===== src/rtl/imem_fetch_ctrl.sv =====
// rtl/imem_fetch_ctrl.sv - instruction-memory loader and fetch PC controller
// Loads program words into imem, then sequences pc through RUN until a zero word halts it.
module imem_fetch_ctrl #(
    parameter int IMEM_WORDS = 64,
    parameter int PC_W       = 8
) (
    input  logic            clk,
    input  logic            reset,
    input  logic            load_valid,
    input  logic [31:0]     load_data,
    output logic            load_ready,
    input  logic            load_done,
    output logic            imem_we,
    output logic [5:0]      imem_waddr,
    output logic [31:0]     imem_wdata,
    output logic [PC_W-1:0] pc,
    input  logic [31:0]     instruction,
    input  logic            stall,
    input  logic            branch_taken,
    input  logic [15:0]     branch_off,
    input  logic            jump,
    input  logic [25:0]     jump_target,
    input  logic            restart,
    output logic            cpu_en,
    output logic            halted,
    output logic [15:0]     fetch_count
);

    localparam int WPTR_W = $clog2(IMEM_WORDS + 1);
    localparam logic [WPTR_W-1:0] WPTR_FULL = WPTR_W'(IMEM_WORDS);

    typedef enum logic [1:0] {
        ST_LOAD,
        ST_RUN,
        ST_HALT
    } state_t;

    state_t            state, state_nxt;
    logic [WPTR_W-1:0] wptr, wptr_nxt;
    logic [PC_W-1:0]   pc_q, pc_nxt;
    logic [15:0]       fc_q, fc_nxt;
    logic              armed;

    logic [31:0]        pc_ext;
    logic [31:0]        seq_addr;
    logic [31:0]        br_addr;
    logic [27:0]        jmp_addr;
    logic [WPTR_W+5:0]  wptr_ext;
    logic [15:0]        fc_inc;
    logic               load_full;

    // Target addresses are formed wide and truncated, giving modulo-2^PC_W wrap for free.
    assign pc_ext    = 32'(pc_q);
    assign seq_addr  = pc_ext + 32'd4;
    assign br_addr   = seq_addr + {{14{branch_off[15]}}, branch_off, 2'b00};
    assign jmp_addr  = {jump_target, 2'b00};
    assign wptr_ext  = {6'b0, wptr};
    assign fc_inc    = (fc_q == 16'hFFFF) ? fc_q : fc_q + 16'd1;
    assign load_full = (wptr >= WPTR_FULL);

    assign pc          = pc_q;
    assign fetch_count = fc_q;

    always_ff @(posedge clk or posedge reset) begin
        if (reset) begin
            state <= ST_LOAD;
            wptr  <= '0;
            pc_q  <= '0;
            fc_q  <= '0;
            armed <= 1'b0;
        end else begin
            state <= state_nxt;
            wptr  <= wptr_nxt;
            pc_q  <= pc_nxt;
            fc_q  <= fc_nxt;
            armed <= 1'b1;
        end
    end

    always_comb begin
        state_nxt  = state;
        wptr_nxt   = wptr;
        pc_nxt     = pc_q;
        fc_nxt     = fc_q;
        load_ready = 1'b0;
        imem_we    = 1'b0;
        imem_waddr = wptr_ext[5:0];
        imem_wdata = load_data;
        cpu_en     = 1'b0;
        halted     = 1'b0;

        case (state)
            ST_LOAD: begin
                // armed keeps the loader quiet until the first edge out of reset
                load_ready = armed && !load_full;
                imem_we    = load_valid && load_ready;
                if (imem_we) begin
                    wptr_nxt = wptr + WPTR_W'(1);
                end
                if (load_done) begin
                    state_nxt = ST_RUN;
                    pc_nxt    = '0;
                end
            end
            ST_RUN: begin
                cpu_en = 1'b1;
                if (!stall) begin
                    if (instruction == 32'h0) begin
                        state_nxt = ST_HALT;
                    end else begin
                        fc_nxt = fc_inc;
                        if (jump) begin
                            pc_nxt = jmp_addr[PC_W-1:0];
                        end else if (branch_taken) begin
                            pc_nxt = br_addr[PC_W-1:0];
                        end else begin
                            pc_nxt = seq_addr[PC_W-1:0];
                        end
                    end
                end
            end
            ST_HALT: begin
                halted = 1'b1;
                if (restart) begin
                    state_nxt = ST_RUN;
                    pc_nxt    = '0;
                    fc_nxt    = '0;
                end
            end
            default: begin
                state_nxt = ST_LOAD;
            end
        endcase
    end

endmodule


===== config.mk =====
export PLATFORM = asap7
export DESIGN_NAME = imem_fetch_ctrl
export DESIGN_NICKNAME = d
export VERILOG_FILES = /design/src/rtl/imem_fetch_ctrl.sv
export SDC_FILE = /design/constraint.sdc
export NUM_CORES = 1
export LEC_CHECK = 0
export BUFFER_PORTS_ARGS = -buffer_cell BUFx4_ASAP7_75t_R
export CORE_MARGIN = 1.2
export CORE_UTILIZATION = 49
export CORNER = TC
export CTS_BUF_LIST = BUFx4_ASAP7_75t_R BUFx8_ASAP7_75t_R BUFx16f_ASAP7_75t_R
export DETAILED_ROUTE_END_ITERATION = 6
export HOLD_SLACK_MARGIN = 15.0
export PLACE_DENSITY_LB_ADDON = 0.15
export SYNTH_ARGS = -nofsm -noshare
export SYNTH_HDL_FRONTEND = slang
export SYNTH_SLANG_ARGS = --single-unit

===== constraint.sdc =====
# times in ps, capacitances in fF
create_clock -name clk -period 870 [get_ports clk]
set_input_delay 87 -clock clk [delete_from_list [all_inputs] [get_ports clk]]
set_output_delay 87 -clock clk [all_outputs]
set_load 2 [all_outputs]

===== asap7_excerpts/config.mk =====
# Excerpt of asap7/config.mk
# A value set with ?= is a default, which the design's own settings replace.
export DONT_USE_CELLS          = *x1p*_ASAP7* *xp*_ASAP7*
export DONT_USE_CELLS          += SDF* ICG*
export MIN_ROUTING_LAYER       ?= M2
export MIN_CLK_ROUTING_LAYER   ?= M4
export MAX_ROUTING_LAYER       ?= M7

===== asap7_excerpts/tech.lef =====
# Excerpt of asap7/lef/asap7_tech_1x_201209.lef
LAYER M1
  TYPE ROUTING ;
  DIRECTION VERTICAL ;
  PITCH 0.036 ;
  WIDTH 0.018 ;
END M1
LAYER M2
  TYPE ROUTING ;
  DIRECTION HORIZONTAL ;
  WIDTH 0.018 ;
  PITCH 0.045 0.036 ;
END M2
LAYER M3
  TYPE ROUTING ;
  DIRECTION VERTICAL ;
  PITCH 0.036 ;
  WIDTH 0.018 ;
END M3
LAYER M4
  TYPE ROUTING ;
  DIRECTION HORIZONTAL ;
  PITCH 0.048 ;
  WIDTH 0.024 ;
END M4
LAYER M5
  TYPE ROUTING ;
  DIRECTION VERTICAL ;
  PITCH 0.048 ;
  WIDTH 0.024 ;
END M5
LAYER M6
  TYPE ROUTING ;
  DIRECTION HORIZONTAL ;
  PITCH 0.064 ;
  WIDTH 0.032 ;
END M6
LAYER M7
  TYPE ROUTING ;
  DIRECTION VERTICAL ;
  PITCH 0.064 ;
  WIDTH 0.032 ;
  TYPE ROUTING ;
  DIRECTION VERTICAL ;
END M7
# Excerpt of asap7/lef/asap7sc7p5t_28_R_1x_220121a.lef
SITE asap7sc7p5t
  CLASS CORE ;
  SIZE 0.054 BY 0.270 ;
END asap7sc7p5t

===== asap7_excerpts/setRC.tcl =====
# Excerpt of asap7/setRC.tcl
# Resistance in kohm and capacitance in fF, per um of wire. Final timing uses extracted values instead.
set_layer_rc -layer M2 -resistance 4.62311E-02 -capacitance 1.84542E-01
set_layer_rc -layer M3 -resistance 3.63251E-02 -capacitance 1.53955E-01
set_layer_rc -layer M4 -resistance 2.03083E-02 -capacitance 1.89434E-01
set_layer_rc -layer M5 -resistance 1.93005E-02 -capacitance 1.71593E-01
set_layer_rc -layer M6 -resistance 1.18619E-02 -capacitance 1.76146E-01
set_layer_rc -layer M7 -resistance 1.25311E-02 -capacitance 1.47030E-01
set_wire_rc -signal -resistance 3.23151E-02 -capacitance 1.73323E-01
set_wire_rc -clock -resistance 5.13971E-02 -capacitance 1.44549E-01

===== asap7_excerpts/cells.lib =====
/* Parts of the Liberty data used for synthesis and timing (excerpt, values as in the source). It
   holds, for a selection of cell families, the type with the most instances after synthesis (run
   1). It also covers part of the worst setup path after synthesis (run 1). Delay tables are given
   for some arcs of that path, cut to the rows and columns near its slews and loads. Of an arc's
   conditions, only those that set its delay on the path are kept. All files have the units and
   conditions of the first. Everything else is left out. */
/* asap7/lib/NLDM/asap7sc7p5t_AO_RVT_TT_nldm_211120.lib.gz */
library (asap7sc7p5t_AO_RVT_TT_nldm_211120) {
  delay_model : table_lookup;
  capacitive_load_unit (1,ff);
  leakage_power_unit : "1pW";
  time_unit : "1ps";
  voltage_unit : "1V";
  input_threshold_pct_fall : 50;
  input_threshold_pct_rise : 50;
  nom_temperature : 25;
  nom_voltage : 0.7;
  output_threshold_pct_fall : 50;
  output_threshold_pct_rise : 50;
  slew_lower_threshold_pct_fall : 10;
  slew_lower_threshold_pct_rise : 10;
  slew_upper_threshold_pct_fall : 90;
  slew_upper_threshold_pct_rise : 90;
  operating_conditions (PVT_0P7V_25C) {
    process : 1;
    temperature : 25;
    voltage : 0.7;
  }
  cell (AO21x1_ASAP7_75t_R) {
    area : 0.08748;
    leakage_power () {
      value : 121.333;
    }
    pin (Y) {
      direction : output;
      function : "(A1 * A2) + (B)";
    }
    pin (A1) {
      direction : input;
      capacitance : 0.556025;
    }
    pin (A2) {
      direction : input;
      capacitance : 0.57002;
    }
    pin (B) {
      direction : input;
      capacitance : 0.570737;
    }
  }
}
/* asap7/lib/NLDM/asap7sc7p5t_INVBUF_RVT_TT_nldm_220122.lib.gz */
library (asap7sc7p5t_INVBUF_RVT_TT_nldm_211120) {
  lu_table_template (delay_template_7x7_x1) {
    variable_1 : input_net_transition;
    variable_2 : total_output_net_capacitance;
  }
  cell (BUFx2_ASAP7_75t_R) {
    area : 0.0729;
    leakage_power () {
      value : 136.426;
    }
    pin (Y) {
      direction : output;
      function : "A";
      timing () {
        related_pin : "A";
        timing_sense : positive_unate;
        timing_type : combinational;
        cell_fall (delay_template_7x7_x1) {
          index_1 ("10, 20");
          index_2 ("5.76, 11.52, 23.04");
          values ( \
            "28.4881, 38.1668, 57.0363", \
            "32.0155, 41.7962, 60.6564" \
          );
        }
      }
    }
    pin (A) {
      direction : input;
      capacitance : 0.534279;
    }
  }
  cell (INVx1_ASAP7_75t_R) {
    area : 0.04374;
    leakage_power () {
      value : 51.1588;
    }
    pin (Y) {
      direction : output;
      function : "!A";
      timing () {
        related_pin : "A";
        timing_sense : negative_unate;
        timing_type : combinational;
        cell_fall (delay_template_7x7_x1) {
          index_1 ("40, 80");
          index_2 ("1.44, 2.88, 5.76, 11.52");
          values ( \
            "17.8226, 24.5832, 35.049, 53.655", \
            "23.7179, 33.1966, 47.1425, 68.0362" \
          );
        }
      }
    }
    pin (A) {
      direction : input;
      capacitance : 0.619928;
    }
  }
}
/* asap7/lib/NLDM/asap7sc7p5t_OA_RVT_TT_nldm_211120.lib.gz */
library (asap7sc7p5t_OA_RVT_TT_nldm_211120) {
  lu_table_template (delay_template_7x7_x1) {
    variable_1 : input_net_transition;
    variable_2 : total_output_net_capacitance;
  }
  cell (OA22x2_ASAP7_75t_R) {
    area : 0.1458;
    pin (Y) {
      direction : output;
      function : "(A1 * B1) + (A1 * B2) + (A2 * B1) + (A2 * B2)";
      timing () {
        related_pin : "A1";
        timing_sense : positive_unate;
        timing_type : combinational;
        when : "(!A2 * B1 * !B2)";
        cell_fall (delay_template_7x7_x1) {
          index_1 ("5, 10, 20");
          index_2 ("1.44, 2.88");
          values ( \
            "24.8423, 28.495", \
            "26.0751, 29.7235", \
            "28.5873, 32.2289" \
          );
        }
      }
    }
    pin (A1) {
      direction : input;
      capacitance : 0.547235;
    }
    pin (A2) {
      direction : input;
      capacitance : 0.585863;
    }
    pin (B1) {
      direction : input;
      capacitance : 0.500152;
    }
    pin (B2) {
      direction : input;
      capacitance : 0.554659;
    }
  }
}
/* asap7/lib/NLDM/asap7sc7p5t_SEQ_RVT_TT_nldm_220123.lib */
library (asap7sc7p5t_SEQ_RVT_TT_nldm_220123) {
  cell (DFFASRHQNx1_ASAP7_75t_R) {
    area : 0.37908;
    leakage_power () {
      value : 288.555;
    }
    pin (QN) {
      direction : output;
      function : "IQN";
    }
    pin (CLK) {
      direction : input;
      capacitance : 0.462899;
    }
    pin (D) {
      direction : input;
      capacitance : 0.561679;
    }
    pin (RESETN) {
      direction : input;
      capacitance : 0.73979;
    }
    pin (SETN) {
      direction : input;
      capacitance : 1.07945;
    }
    ff (IQN,IQNN) {
      clear : "!SETN";
      clocked_on : "CLK";
      next_state : "!D";
      preset : "!RESETN";
    }
  }
}
/* asap7/lib/NLDM/asap7sc7p5t_SIMPLE_RVT_TT_nldm_211120.lib.gz */
library (asap7sc7p5t_SIMPLE_RVT_TT_nldm_211120) {
  lu_table_template (delay_template_7x7_x1) {
    variable_1 : input_net_transition;
    variable_2 : total_output_net_capacitance;
  }
  cell (FAx1_ASAP7_75t_R) {
    area : 0.20412;
    pin (CON) {
      direction : output;
      function : "(!A * !B) + (!A * !CI) + (!B * !CI)";
      timing () {
        related_pin : "CI";
        timing_sense : negative_unate;
        timing_type : combinational;
        when : "(!A * B)";
        cell_rise (delay_template_7x7_x1) {
          index_1 ("20, 40, 80");
          index_2 ("1.44, 2.88, 5.76");
          values ( \
            "28.9828, 40.3977, 63.193", \
            "35.5839, 47.0042, 69.6555", \
            "46.6601, 60.2238, 83.0802" \
          );
        }
      }
    }
    pin (SN) {
      direction : output;
      function : "(A * B * !CI) + (A * !B * CI) + (!A * B * CI) + (!A * !B * !CI)";
    }
    pin (A) {
      direction : input;
      capacitance : 1.82696;
    }
    pin (B) {
      direction : input;
      capacitance : 1.99671;
    }
    pin (CI) {
      direction : input;
      capacitance : 1.49446;
    }
  }
  cell (OR3x1_ASAP7_75t_R) {
    area : 0.08748;
    pin (Y) {
      direction : output;
      function : "(A) + (B) + (C)";
      timing () {
        related_pin : "B";
        timing_sense : positive_unate;
        timing_type : combinational;
        cell_fall (delay_template_7x7_x1) {
          index_1 ("20, 40, 80");
          index_2 ("0.72, 1.44, 2.88");
          values ( \
            "30.9661, 34.5532, 40.4876", \
            "35.4464, 39.0772, 45.0603", \
            "42.1911, 46.0072, 52.2006" \
          );
        }
      }
    }
    pin (A) {
      direction : input;
      capacitance : 0.591509;
    }
    pin (B) {
      direction : input;
      capacitance : 0.553062;
    }
    pin (C) {
      direction : input;
      capacitance : 0.553348;
    }
  }
  cell (XNOR2x2_ASAP7_75t_R) {
    area : 0.16038;
    pin (Y) {
      direction : output;
      function : "(A * B) + (!A * !B)";
      timing () {
        related_pin : "A";
        timing_sense : negative_unate;
        timing_type : combinational;
        when : "!B";
        cell_rise (delay_template_7x7_x1) {
          index_1 ("20, 40, 80");
          index_2 ("1.44, 2.88");
          values ( \
            "32.8098, 36.1155", \
            "36.9053, 40.2208", \
            "42.6232, 45.9272" \
          );
        }
      }
    }
    pin (A) {
      direction : input;
      capacitance : 0.972655;
    }
    pin (B) {
      direction : input;
      capacitance : 0.940348;
    }
  }
}

After elaboration in Yosys (flattened, before gate mapping)
Cells that the tools add are included.
Word-level totals
  flip-flop bits (word level): 34
  input bits: 114
  output and inout port bits: 66
  word-level logic and storage cells: 51
Operators by class
  add/sub/neg operators: 4
  order comparisons: 1
  equal/unequal tests: 9
  mux-type cells: 21
  reductions and logical operators: 11
Operators with widths (number)
  2-to-1 mux 16 bit: 4
  2-to-1 mux 8 bit: 6
  logical NOT 32 bit: 1
  one-hot mux 16 bit (2 select lines): 1
  one-hot mux 8 bit (3 select lines): 1
  adder 16 x 1 -> 16 bit (second input constant): 1
  equality test 16 bit (second input constant): 1
  != test 2 bit (second input constant): 6
  AND reduction 5 bit: 2
  adder 8 x 3 -> 8 bit (second input constant): 1
  adder 8 bit: 1
  2-to-1 mux 2 bit: 4
  adder 7 x 1 -> 7 bit (second input constant): 1
  >= comparator 7 bit (second input constant): 1
  one-hot mux 2 bit (3 select lines): 1
  2-to-1 mux 1 bit: 4
  AND reduction 4 bit: 1
  nonzero test 3 bit: 1
  equality test 2 x 1 -> 1 bit (second input constant): 1
  equality test 2 bit (second input constant): 1
  logical AND 1 bit: 2
  logical NOT 2 bit: 1
  AND reduction 2 bit: 1
  nonzero test 2 bit: 1
  logical NOT 1 bit: 1

Logic depth before layout (Yosys ltp)
Gate-level depths: netlist (run 1).
  word-level depth: 7
  mapped depth: 11
  gate-level depth less buffers: 10

Worst setup path before layout (run 1)
No wires, ideal clock.
  kind: reg2reg
  start point: register pc_q[2], in the netlist pc[2]
  end point: register pc_q[7], in the netlist pc[7]
  library setup time: 18.8 ps
  data arrival time: 375.8 ps
  data required time: 851.2 ps
  setup slack: 475.4 ps
  cell stages (with the launch flop): 12
  buffers on the path: 1
  clock period less this slack: 394.6 ps
  cell sequence: DFFASRHQNx1 BUFx2 XNOR2x2 FAx1 FAx1 INVx1 OR3x1 OA211x2 OA22x2 XOR2x2 AND4x1 OR3x1
On the way
  cells in the longest elaborated chain, start to end: 7
RTL lines
  start, declared: RTL line 40  | logic [PC_W-1:0] pc_q, pc_nxt;
  start signal, assigned: RTL line 74  | pc_q <= pc_nxt;
  adder 8 x 3 -> 8 bit *: RTL line 54  | assign seq_addr = pc_ext + 32'd4;
  adder 8 bit: RTL line 55  | assign br_addr = seq_addr + {{14{branch_off[15]}}, branch_off, 2'b00};
  2-to-1 mux 8 bit *: RTL line 114  | end else if (branch_taken) begin
  2-to-1 mux 8 bit *: RTL line 112  | if (jump) begin
  2-to-1 mux 8 bit *: RTL line 108  | if (instruction == 32'h0) begin
  2-to-1 mux 8 bit *: RTL line 107  | if (!stall) begin
  one-hot mux 8 bit (3 select lines) *: RTL line 92  | case (state)
Every way passes the cells marked *; elsewhere a longest branch is shown, timed or not. The select of a mux whose other input is x is not followed.
A chain may end at the register's enable or synchronous reset.

Worst setup path in the final report (run 1)
  start point: register state[1]
  end point: output port halted
On the way
  cells in the longest elaborated chain, start to end: 2
RTL lines
  start, declared: RTL line 38  | state_t state, state_nxt;
  start signal, assigned: RTL line 72  | state <= state_nxt;
  equality test 2 bit: RTL line 92
  2-to-1 mux 1 bit: RTL line 92
  end, declared: RTL line 25  | output logic halted,
No other way between the ends.

The excerpt's cells in the synthesized netlist (run 1)
Cells by type
  BUFx2: number 48, area 3.499 µm²
  INVx1: number 44, area 1.925 µm²
  DFFASRHQNx1: number 32, area 12.131 µm²
  AO21x1: number 23, area 2.012 µm²
  OR3x1: number 17, area 1.487 µm²
  XNOR2x2: number 11, area 1.764 µm²
  FAx1: number 3, area 0.612 µm²
  OA22x2: number 1, area 0.146 µm²
  other types (26): number 121, area 12.699 µm²
  all cells: number 300, area 36.275 µm²

Slew, load and delay along the worst setup path after synthesis (run 1)
No wires, ideal clock.
Launch
  kind: reg2reg
  launch clock arrival: 0.0 ps
Arcs
  DFFASRHQNx1: arc CLK -> QN, edge in and out rise -> fall, slew at the input 0.0 ps, fanout 1, output load 0.53 fF, cell delay 49.1 ps, arrival at the output 49.1 ps
  BUFx2: arc A -> Y, edge in and out fall -> fall, slew at the input 19.5 ps, fanout 8, output load 6.19 fF, cell delay 32.6 ps, arrival at the output 81.7 ps
  XNOR2x2: arc A -> Y, edge in and out fall -> rise, slew at the input 25.1 ps, fanout 2, output load 2.58 fF, cell delay 36.5 ps, arrival at the output 118.2 ps
  FAx1: arc B -> CON, edge in and out rise -> fall, slew at the input 17.6 ps, fanout 1, output load 1.49 fF, cell delay 24.3 ps, arrival at the output 142.5 ps
  FAx1: arc CI -> CON, edge in and out fall -> rise, slew at the input 33.0 ps, fanout 2, output load 1.61 fF, cell delay 34.6 ps, arrival at the output 177.1 ps
  INVx1: arc A -> Y, edge in and out rise -> fall, slew at the input 51.0 ps, fanout 4, output load 3.13 fF, cell delay 27.9 ps, arrival at the output 205.0 ps
  OR3x1: arc B -> Y, edge in and out fall -> fall, slew at the input 31.9 ps, fanout 1, output load 0.39 fF, cell delay 32.0 ps, arrival at the output 237.0 ps
  OA211x2: arc B -> Y, edge in and out fall -> fall, slew at the input 10.1 ps, fanout 1, output load 0.55 fF, cell delay 34.4 ps, arrival at the output 271.3 ps
  OA22x2: arc A1 -> Y, edge in and out fall -> fall, slew at the input 12.5 ps, fanout 1, output load 0.96 fF, cell delay 25.5 ps, arrival at the output 296.8 ps
  XOR2x2: arc B -> Y, edge in and out fall -> rise, slew at the input 10.4 ps, fanout 2, output load 1.52 fF, cell delay 34.6 ps, arrival at the output 331.5 ps
  AND4x1: arc B -> Y, edge in and out rise -> rise, slew at the input 13.0 ps, fanout 1, output load 0.59 fF, cell delay 29.0 ps, arrival at the output 360.4 ps
  OR3x1: arc A -> Y, edge in and out rise -> rise, slew at the input 13.8 ps, fanout 1, output load 0.56 fF, cell delay 15.4 ps, arrival at the output 375.8 ps
End of the path
  data arrival time: 375.8 ps
  data required time: 851.2 ps
  setup slack: 475.4 ps

==> results.txt, run 1 <==
----------------------------------------------------
[Global route]
  Via count of the first global-routing pass ... 2683
  Global-route wire length before repair ... 1299 µm
  Largest net degree at the start of global routing ... 33
  Overflow left after global routing ... 0
  GRT Overall Usage ... 8.139%

[Synthesis]
  Yosys reg bits ... 32
  Sequential element share of the synthesized area ... 33.44%
  Count of distinct cell types in the synthesized netlist ... 34
  Synth async-reset ratio ... 100.0%
  Yosys warning count ... 1
  Avg Inst Size Synth ... 0.1209 µm²
  Most instantiated flip-flop cell in the synthesis netlist ... DFFASRHQNx1
  Post-synthesis instance total ... 300
  Post-Syn Area ... 36.28 µm²

[Clock tree]
  Register clock-pin slew on the reported worst setup and hold paths ... 22 ps
  Number of gates resized after cts ... 0
  CTS buffer count ... 5
  Clock Tree Buf Depth ... 2
  Clock tree root driver cell ... BUFx4
  Cts hold-fix bufs ... 0
  H-tree Lvls ... 2
  CTS Sinks ... 32
  Post-CTS Repair Setup Buffers ... 0
  Clock insertion delay at the later pin of the skew report ... 55 ps
  Clock tree from TritonCTS ... built

[Critical path]
  Register-to-Register Path Depth ... 10
  Worst-path maximum fanout ... 19
  Critical path class ... flop to primary output
  Reg-to-Reg End ... pc[7]$_DFFE_PP0P_
  Data arrival time of the critical path ... 372 ps
  Register-to-Register Setup Slack ... 443 ps
  Reg-to-reg startpoint ... pc[2]$_DFFE_PP0P_
  Nature of the critical path endpoint ... primary output
  Data required, critical path ... 783 ps
  Launching element type of the critical path ... flop

[Place]
  Post-detail-place hpwl ... 649.1 µm
  Dpl cells ... 430
  Number of buffer cells added on primary ports ... 83
  Placer Congestion ... 0.5296

[Min path]
  Classification of the worst-slack hold path ... primary input to flop
  Worst hold stages ... 2
  Startpoint of the most critical hold path ... restart
  Worst Hold End ... state[1]$_DFFE_PP0P_

[STA]
  Shortest clock period the worst path allows after layout ... 459.2 ps
  Final number of max-transition violations ... 0
  Max_slew headroom ... 45.31%
  Endpoints failing hold ... 0
  Part of the cycle the worst path needs ... 52.79%
  Final setup viols ... 0
  Clock Skews ... 2.995 ps
  Aggregate negative setup slack ... 0 ps
  RSZ-0062 raised after global routing ... false
  Maximum frequency from static timing analysis ... 2177 MHz
  Worst slew pin tran ... 175.0 ps

[Final layout]
  Post-layout net count ... 492
  Growth of design area from synthesis to finish ... 24.68%
  Fill count ... 413
  Non-filler cells in the finished layout ... 438
  Share of final-layout standard cells stronger than drive strength 1 ... 35.64%
  Antenna Cells ... 0

[Route]
  Detailed router's first-iteration violation count ... 74
  Length of the first detailed-routing pass in iterations ... 3
  Detail-routed via count per cell ... 6.628
  Residual DRC count ... 0
  Routed WL ... 819 µm
  Total via count in the routed design ... 2903
  Number of nets with antenna violations after routing ... 0
  Routed len/inst ... 1.870 µm

[Floorplanning]
  X dimension of the die ... 11.00 µm
  Count of standard-cell rows ... 31
  I/O pin count ... 180
  Std-Cell Core Area ... 71.41 µm²
  Chip height ... 11.00 µm
  Initial core utilization ... 50.80%
  Die ar. ... 121.1 µm²

[Outcome]
  Outcome ... complete, no violations

[Power]
  Maximum vdd drop ... 0.9142 mV
  Leak Pwr ... 0.03417 µW
  Pwr Density ... 4791 mW/mm²

[Run]
  Total of max-cap violations ... 0

----------------------------------------------------
-- report_power, final --
part	leakage (µW)	internal, µW	switching [µW]
Sequential	0.00550	56.3	16.8
Clock	0.000827	11.7	16.4
Combinational	0.0278	63.3	52.3
Total	0.0342	131	85.4
-- placed cells by master, fill, tap and decap left out, drive strengths merged, types with 7 or more instances in the layout --
master,count
AND4,7
OR4,15
OAI21,8
NOR2,8
NAND2,20
TIEHI,33
AO21,24
OR3,17
OA211,7
DFFASRHQN,32
BUF,89
INV,47
OA21,7
XNOR2,11
-- stage by stage --
stage	utilization, %	power (µW)	setup WS (ps)	cell area [µm²]	hold WS (ps)
2_1_floorplan	-	161.3	475.4	37.72	56.99
3_3_place_gp	62.31	188.8	450.7	44.50	58.23
3_5_place_dp	62.31	190.0	447.7	44.50	60.07
4_1_cts	63.33	217.9	411.6	45.23	49.94
5_1_grt	63.33	225.6	394.3	45.23	48.39
6_report	63.33	216.7	410.8	45.23	51.27
-- Yosys cell counts (7+ instances only) --
library cell,instances,area share [%]
AND4x1,7,2.0
AO21x1,23,5.5
BUFx2,48,9.6
DFFASRHQNx1,32,33
INVx1,44,5.3
NAND2x1,20,4.8
NOR2x1,8,1.9
OA211x2,7,2.3
OA21x2,7,2.0
OAI21x1,8,2.6
OR3x1,17,4.1
OR4x1,14,3.9
XNOR2x2,11,4.9
-- per-layer routing --
layer,vias up,wire length (µm),global-route usage [%]
M5,8,34,2.281
M6,0,1,0.2621
M3,206,363,15.22
M1,1089,-,-
M2,1520,313,18.69
M7,-,0,0
M4,80,105,3.616
-- layout make-up --
class / instances / area, µm² / area share, %
clock buffer: 5 / 0.5103 / 1.128
timing repair buffer: 84 / 8.558 / 18.92
multi-input combinational: 173 / 18.55 / 41.01
sequential: 32 / 12.13 / 26.82
tap: 62 / 1.808 / 3.997
tie: 35 / 1.531 / 3.385
inverter: 44 / 1.925 / 4.255
clock inverter: 3 / 0.2187 / 0.4836
-- worst max-delay path: stages (launching register included) --
cell and delay [ps]:
DFFASRHQNx1 78, INVx1 17, NAND2x1 83, INVx1 80
BUFx4 55
-- sequential cells by signal, summed over array words and instances, names as in the netlist --
signal	flops
fetch_count	16
pc	6
state	2
wptr	7
armed	1
-- worst max path at each step --
stage / from / end / slack [ps]
2_1_floorplan: pc[2]$_DFFE_PP0P_ / pc[7]$_DFFE_PP0P_ / 475
3_3_place_gp: pc[2]$_DFFE_PP0P_ / pc[7]$_DFFE_PP0P_ / 451
3_5_place_dp: pc[2]$_DFFE_PP0P_ / pc[7]$_DFFE_PP0P_ / 448
4_1_cts: state[1]$_DFFE_PP0P_ / halted / 412
5_1_grt: state[1]$_DFFE_PP0P_ / halted / 394
6_report: state[1]$_DFFE_PP0P_ / halted / 411
-- logic make-up (layout without fill, tap and decap cells) --
family	Yosys count	after routing	synth area share (%)
flops	32	32	33.44
other cells	2	35	0.2412
buf+inv	93	136	15.19
compound gates	63	63	19.13
simple gates	95	95	25.00
xor+xnor	12	12	5.305
fa+ha+maj	3	3	1.688
(Power assumes the default switching activity.)
==> run 2: changes to the inputs <==
--- a/config.mk
+++ b/config.mk
@@ -7,7 +7,7 @@
 export LEC_CHECK = 0
 export BUFFER_PORTS_ARGS = -buffer_cell BUFx4_ASAP7_75t_R
 export CORE_MARGIN = 1.2
-export CORE_UTILIZATION = 49
+export CORE_UTILIZATION = 45
 export CORNER = TC
 export CTS_BUF_LIST = BUFx4_ASAP7_75t_R BUFx8_ASAP7_75t_R BUFx16f_ASAP7_75t_R
 export DETAILED_ROUTE_END_ITERATION = 6
==> constraint.sdc (replaced) <==
# times in ps, capacitances in fF
create_clock -name clk -period 425 [get_ports clk]
set_input_delay 42.5 -clock clk [delete_from_list [all_inputs] [get_ports clk]]
set_output_delay 42.5 -clock clk [all_outputs]
set_load 2 [all_outputs]
==> results.txt, run 2 (same netlist as run 1, synthesis figures left out) <==
----------------------------------------------------
[Run]
  Total of max-cap violations ... 0 (unchanged)

[Min path]
  Classification of the worst-slack hold path ... primary input to flop (unchanged)

[Critical path]
  Data arrival time of the critical path ... 449 ps (was 372 ps)
  Launching element type of the critical path ... flop (unchanged)
  Nature of the critical path endpoint ... flop (was primary output)
  Critical path class ... flop to flop (was flop to primary output)
  Kind of cell adding the most delay to the critical path ... simple AND/OR/NAND/NOR gates (was buffers and inverters)
  Data required, critical path ... 465 ps (was 783 ps)
  Slowest stage delay, CP ... 58 ps (was 83 ps)
  Worst-path maximum fanout ... 8 (was 19)
  Cell at the slowest stage of the critical path ... DFFASRHQNx1 (was NAND2x1)
  Crit path cell chain ... BUFx3 > XNOR2x2 > FAx1 > FAx1 > INVx1 > OR3x1 > OA211x2 > OA22x2 > XOR2x2 > AND4x1 > OR3x1 (was INVx1 > NAND2x1 > INVx1 > BUFx4)
  Critical path buffer and inverter count ... 2 (was 3)

[Route]
  Residual DRC count ... 0 (unchanged)
  Routed WL ... 823 µm (was 819 µm)
  Length of the first detailed-routing pass in iterations ... 3 (unchanged)
  Number of nets with antenna violations after routing ... 0 (unchanged)
  Routed len/inst ... 1.849 µm (was 1.870 µm)
  Detail-routed via count per cell ... 6.533 (was 6.628)
  Detailed router's first-iteration violation count ... 68 (was 74)
  Total via count in the routed design ... 2907 (was 2903)

[Floorplanning]
  X dimension of the die ... 11.38 µm (was 11.00 µm)
  Count of standard-cell rows ... 32 (was 31)
  Die ar. ... 129.5 µm² (was 121.1 µm²)
  Initial core utilization ... 47.12% (was 50.80%)
  Chip height ... 11.38 µm (was 11.00 µm)
  I/O pin count ... 180 (unchanged)
  Std-Cell Core Area ... 76.98 µm² (was 71.41 µm²)

[Clock tree]
  Clock tree root driver cell ... BUFx4 (unchanged)
  CTS buffer count ... 5 (unchanged)
  Post-CTS Repair Setup Buffers ... 0 (unchanged)
  Clock tree from TritonCTS ... built (unchanged)
  Register clock-pin slew on the reported worst setup and hold paths ... 22 ps (about the same)
  Clock insertion delay at the later pin of the skew report ... 55 ps (about the same)
  H-tree Lvls ... 2 (unchanged)
  Clock Tree Buf Depth ... 2 (unchanged)
  CTS Sinks ... 32 (unchanged)

[STA]
  Shortest clock period the worst path allows after layout ... 409.4 ps
  Slack of the critical path ... 15.57 ps (was 410.8 ps)
  Worst slew pin tran ... 101.3 ps (was 175.0 ps)
  RSZ-0062 raised after global routing ... false (unchanged)
  Final number of max-transition violations ... 0 (unchanged)
  Clock Skews ... 3.505 ps (was 2.995 ps)
  Final setup viols ... 0 (unchanged)
  Endpoints failing hold ... 0 (unchanged)
  Max_slew headroom ... 68.35% (was 45.31%)
  Maximum frequency from static timing analysis ... 2442 MHz
  Part of the cycle the worst path needs ... 96.34%
  Aggregate negative setup slack ... 0 ps (unchanged)

[Global route]
  Global-route wire length before repair ... 1317 µm (was 1299 µm)
  Overflow left after global routing ... 0 (unchanged)
  Largest net degree at the start of global routing ... 33 (unchanged)
  GRT Overall Usage ... 7.861% (was 8.139%)
  Via count of the first global-routing pass ... 2727 (was 2683)

[Final layout]
  Antenna Cells ... 0 (unchanged)
  Commonest cells after routing, fill and taps aside ... BUFx4 (88), INVx1 (44), TIEHIx1 (33) (unchanged)
  Share of final-layout standard cells stronger than drive strength 1 ... 36.48% (was 35.64%)
  Post-layout net count ... 497 (was 492)
  Fill count ... 452 (was 413)
  Growth of design area from synthesis to finish ... 26.00% (was 24.68%)
  Most common cell after layout, fill and taps aside ... BUFx4 (unchanged)
  Number of flip-flops under the largest register name ... 16 (unchanged)

[Power]
  Proportion of power drawn by combinational gates ... 54.4% (was 53.4%)
  Switching share of total power ... 39.20% (was 39.42%)
  Internal power ... 271.3 µW (was 131.2 µW)
  Leak Pwr ... 0.03486 µW (was 0.03417 µW)
  Register share of total power ... 32.8% (was 33.7%)
  Pwr Density ... 9765 mW/mm² (was 4791 mW/mm²)
  Overall power of the completed layout ... 446.4 µW (was 216.7 µW)
  Maximum vdd drop ... 2.597 mV (was 0.9142 mV)
  Part of the power in the clock network ... 12.8% (was 12.9%)
  Switching power ... 175.0 µW (was 85.42 µW)

[Place]
  Post-detail-place hpwl ... 658.5 µm (was 649.1 µm)
  Placer Congestion ... 0.5357 (was 0.5296)
  Post-placement worst setup slack ... 20.18 ps (was 447.7 ps)
  Number of buffer cells added on primary ports ... 83 (unchanged)

[Outcome]
  Outcome ... complete, no violations (unchanged)

----------------------------------------------------
[run 2: cell types whose count changed in the layout (fill, tap and decap cells not counted)]
cell,previous run,this run
INVx4,1,0
BUFx2,0,1
INVx5,0,1
INVx2,1,2
INVx3,1,0
BUFx3,1,5
[run 2: cell type report]
type	instances	area, µm²	share of cell area [%]
timing repair buffer	89	8.981	19.65
tie	35	1.531	3.349
inverter	44	1.925	4.211
tap	64	1.866	4.083
clock buffer	5	0.5103	1.116
multi-input combinational	173	18.55	40.57
sequential	32	12.13	26.54
clock inverter	3	0.2187	0.4785
[run 2: worst paths after layout]
path | from | to | slack (ps) | cells after the start
max in group asynchronous | reset | fetch_count[15]$_DFFE_PP0P_ | 368 | 3
min in group asynchronous | reset | wptr[0]$_DFFE_PP0P_ | 25 | 3
hold reg to reg | fetch_count[5]$_DFFE_PP0P_ | fetch_count[5]$_DFFE_PP0P_ | 59 | 1
setup / recovery | pc[2]$_DFFE_PP0P_ | pc[7]$_DFFE_PP0P_ | 16 | 11
hold / removal | stall | state[1]$_DFFE_PP0P_ | 22 | 3
setup reg to reg | pc[2]$_DFFE_PP0P_ | pc[7]$_DFFE_PP0P_ | 16 | 11
[run 2: repair_timing]
item,4_1_cts,5_1_grt
hold buffers,1,0
endpoints found under the hold margin,2,0
setup endpoints to repair,0,0
resized for setup,0,0
[run 2: power by group through the flow]
stage          logic [µW]  registers, µW  clock network [µW]
2_1_floorplan         189            142                   0
3_3_place_gp          242            148                   0
5_1_grt               254            149                60.8
4_1_cts               245            146                58.2
6_report              243            146                57.3
3_5_place_dp          243            149                   0
[run 2: tightest hold or removal path, delay by kind of cell]
kind,cells,cell delay (ps)
AND/OR/NAND/NOR,1,21
buffers and inverters,1,20
AO/OA/AOI/OAI,1,9
[run 2: metal layers]
layer | vias up | track usage (%) | wire, µm
M1 | 1099 | - | -
M4 | 86 | 3.016 | 108
M5 | 16 | 2.531 | 41
M2 | 1524 | 17.66 | 306
M3 | 182 | 15.01 | 364
M6 | 0 | 0.4545 | 1
M7 | - | 0 | 0
[run 2: through the flow]
step | cell area (µm²) | util [%] | std cells | hold WS [ps]
CTS | 45.71 | 59.38 | 445 | 21.35
detailed placement | 44.91 | 58.33 | 436 | 59.78
global route | 45.71 | 59.38 | 445 | 20.78
floorplan | 37.72 | - | 333 | 37.62
finish | 45.71 | 59.38 | 445 | 21.90
global placement | 44.91 | 58.33 | 436 | 59.15
==> run 3: changes to the inputs <==
--- a/config.mk
+++ b/config.mk
@@ -12,6 +12,7 @@
 export CTS_BUF_LIST = BUFx4_ASAP7_75t_R BUFx8_ASAP7_75t_R BUFx16f_ASAP7_75t_R
 export DETAILED_ROUTE_END_ITERATION = 6
 export HOLD_SLACK_MARGIN = 15.0
+export MAX_ROUTING_LAYER = M5
 export PLACE_DENSITY_LB_ADDON = 0.15
 export SYNTH_ARGS = -nofsm -noshare
 export SYNTH_HDL_FRONTEND = slang
==> results.txt, run 3 (same netlist as run 1, synthesis figures left out) <==
----------------------------------------------------
[Outcome]
  Outcome ... complete, no violations (unchanged)

[Critical path]
  Data required, critical path ... 465 ps (about the same)
  Crit path cell chain ... BUFx6f > XNOR2x2 > FAx1 > FAx1 > INVx1 > OR3x1 > OA211x2 > OA22x2 > XOR2x2 > AND4x1 > OR3x1 (was BUFx3 > XNOR2x2 > FAx1 > FAx1 > INVx1 > OR3x1 > OA211x2 > OA22x2 > XOR2x2 > AND4x1 > OR3x1)
  Kind of cell adding the most delay to the critical path ... simple AND/OR/NAND/NOR gates (unchanged)
  Reg-to-reg startpoint ... pc[2]$_DFFE_PP0P_ (unchanged)
  Critical path buffer and inverter count ... 2 (unchanged)
  Critical path class ... flop to flop (unchanged)
  Cell at the slowest stage of the critical path ... DFFASRHQNx1 (unchanged)
  Worst-path maximum fanout ... 8 (unchanged)
  Slowest stage delay, CP ... 62 ps (was 58 ps)
  Reg-to-Reg End ... pc[7]$_DFFE_PP0P_ (unchanged)
  Register-to-Register Setup Slack ... 16 ps (about the same)
  Launching element type of the critical path ... flop (unchanged)
  Register-to-Register Path Depth ... 11 (unchanged)
  Nature of the critical path endpoint ... flop (unchanged)
  Data arrival time of the critical path ... 449 ps (about the same)

[Floorplanning]
  Initial core utilization ... 47.12% (unchanged)
  Std-Cell Core Area ... 76.98 µm² (unchanged)
  Count of standard-cell rows ... 32 (unchanged)
  Die ar. ... 129.5 µm² (unchanged)
  Chip height ... 11.38 µm (unchanged)
  I/O pin count ... 180 (unchanged)
  X dimension of the die ... 11.38 µm (unchanged)

[Clock tree]
  Clock tree from TritonCTS ... built (unchanged)
  Clock tree root driver cell ... BUFx4 (unchanged)
  Post-CTS Repair Setup Buffers ... 0 (unchanged)
  CTS Sinks ... 32 (unchanged)
  Register clock-pin slew on the reported worst setup and hold paths ... 22 ps (about the same)
  Clock insertion delay at the later pin of the skew report ... 56 ps (was 55 ps)
  H-tree Lvls ... 2 (unchanged)
  CTS buffer count ... 5 (unchanged)
  Clock Tree Buf Depth ... 2 (unchanged)

[Place]
  Post-detail-place hpwl ... 647.3 µm (was 658.5 µm)
  Post-placement worst setup slack ... 20.95 ps (was 20.18 ps)
  Cell area after placement ... 44.96 µm² (was 44.91 µm²)
  Placer Congestion ... 0.5689 (was 0.5357)
  Number of buffer cells added on primary ports ... 83 (unchanged)

[Min path]
  Startpoint of the most critical hold path ... stall (unchanged)
  Worst Hold End ... state[1]$_DFFE_PP0P_ (unchanged)
  Worst hold stages ... 3 (unchanged)
  Classification of the worst-slack hold path ... primary input to flop (unchanged)

[STA]
  Max_slew headroom ... 68.52% (was 68.35%)
  Aggregate negative setup slack ... 0 ps (unchanged)
  Worst slew pin tran ... 100.7 ps (was 101.3 ps)
  Worst hold margin ... 21.26 ps (was 21.90 ps)
  Clock Skews ... 3.945 ps (was 3.505 ps)
  Final number of max-transition violations ... 0 (unchanged)
  Final setup viols ... 0 (unchanged)
  Shortest clock period the worst path allows after layout ... 409.0 ps (was 409.4 ps)
  Slack of the critical path ... 16.00 ps (was 15.57 ps)
  Maximum frequency from static timing analysis ... 2445 MHz (was 2442 MHz)
  RSZ-0062 raised after global routing ... false (unchanged)
  Endpoints failing hold ... 0 (unchanged)
  Part of the cycle the worst path needs ... 96.24% (was 96.34%)

[Power]
  Pwr Density ... 9776 mW/mm² (was 9765 mW/mm²)
  Maximum vdd drop ... 2.441 mV (was 2.597 mV)
  Overall power of the completed layout ... 447.4 µW (was 446.4 µW)
  Leak Pwr ... 0.03498 µW (was 0.03486 µW)

[Global route]
  Global-route wire length before repair ... 1296 µm (was 1317 µm)
  Overflow left after global routing ... 0 (unchanged)
  GRT Overall Usage ... 10.10% (was 7.861%)
  Via count of the first global-routing pass ... 2768 (was 2727)
  Largest net degree at the start of global routing ... 33 (unchanged)

[Route]
  Residual DRC count ... 0 (unchanged)
  Length of the first detailed-routing pass in iterations ... 3 (unchanged)
  Total via count in the routed design ... 2889 (was 2907)
  Routed WL ... 809 µm (was 823 µm)
  Detail-routed via count per cell ... 6.492 (was 6.533)
  Detailed router's first-iteration violation count ... 48 (was 68)
  Number of nets with antenna violations after routing ... 0 (unchanged)
  Routed len/inst ... 1.818 µm (was 1.849 µm)

[Final layout]
  Fin area ... 45.77 µm² (was 45.71 µm²)
  Post-layout net count ... 497 (unchanged)
  Number of flip-flops under the largest register name ... 16 (unchanged)
  Share of final-layout standard cells stronger than drive strength 1 ... 36.48% (unchanged)
  Antenna Cells ... 0 (unchanged)
  Growth of design area from synthesis to finish ... 26.17% (was 26.00%)
  Most common cell after layout, fill and taps aside ... BUFx4 (unchanged)
  Commonest cells after routing, fill and taps aside ... BUFx4 (88), INVx1 (44), TIEHIx1 (33) (unchanged)
  Fill count ... 432 (was 452)

[Run]
  Total of max-cap violations ... 0 (unchanged)

----------------------------------------------------
-- run 3: cell count changes in the layout (fill, tap and decap cells not counted) --
cell    change
BUFx3       -1
BUFx6f      +1
-- run 3: area by class of cell --
cell class | instances | area [µm²] | share of cell area [%]
clock inverter | 3 | 0.2187 | 0.4779
clock buffer | 5 | 0.5103 | 1.115
multi-input combinational | 173 | 18.55 | 40.52
tap | 64 | 1.866 | 4.078
timing repair buffer | 89 | 9.040 | 19.75
sequential | 32 | 12.13 | 26.51
inverter | 44 | 1.925 | 4.205
tie | 35 | 1.531 | 3.345
-- run 3: where the power goes --
group | internal, µW | total [µW] | switching, µW
sequential | 115 | 146 | 31.3
clock | 23.9 | 57.5 | 33.5
combinational | 133 | 243 | 110
-- run 3: metal layers --
metal | GRT usage [%] | vias to the layer above | wire length (µm)
M1 | - | 1099 | -
M2 | 17.88 | 1526 | 313
M3 | 14.67 | 164 | 355
M4 | 2.762 | 100 | 96
M5 | 2.696 | 0 | 43
M6 | - | 0 | 0
M7 | - | - | 0
-- run 3: through the flow --
step                instances  utilization, %
finish                    445           59.45
CTS                       445           59.45
detailed placement        436           58.41
global placement          436           58.41
floorplan                 333               -
global route              445           59.45
-- run 3: worst register-to-register path: stages, from the launching register on --
cell and delay (ps):
DFFASRHQNx1 62, BUFx6f 26, XNOR2x2 35, FAx1 26
FAx1 38, INVx1 30, OR3x1 34, OA211x2 35
OA22x2 26, XOR2x2 36, AND4x1 31, OR3x1 16
-- run 3: worst max path at each step --
stage / endpoint / from / slack, ps / depth (start not counted)
floorplan: pc[7]$_DFFE_PP0P_ / pc[2]$_DFFE_PP0P_ / 30 / 11
global route: pc[7]$_DFFE_PP0P_ / pc[2]$_DFFE_PP0P_ / 3 / 11
detailed placement: pc[7]$_DFFE_PP0P_ / pc[2]$_DFFE_PP0P_ / 21 / 11
CTS: pc[7]$_DFFE_PP0P_ / pc[2]$_DFFE_PP0P_ / 17 / 11
finish: pc[7]$_DFFE_PP0P_ / pc[2]$_DFFE_PP0P_ / 16 / 11
global placement: pc[7]$_DFFE_PP0P_ / pc[2]$_DFFE_PP0P_ / 22 / 11
-- run 3: repair_timing --
item                      in CTS  in global routing
hold endpoints to repair       2                  0
hold buffers                   1                  0
resized for setup              0                  0
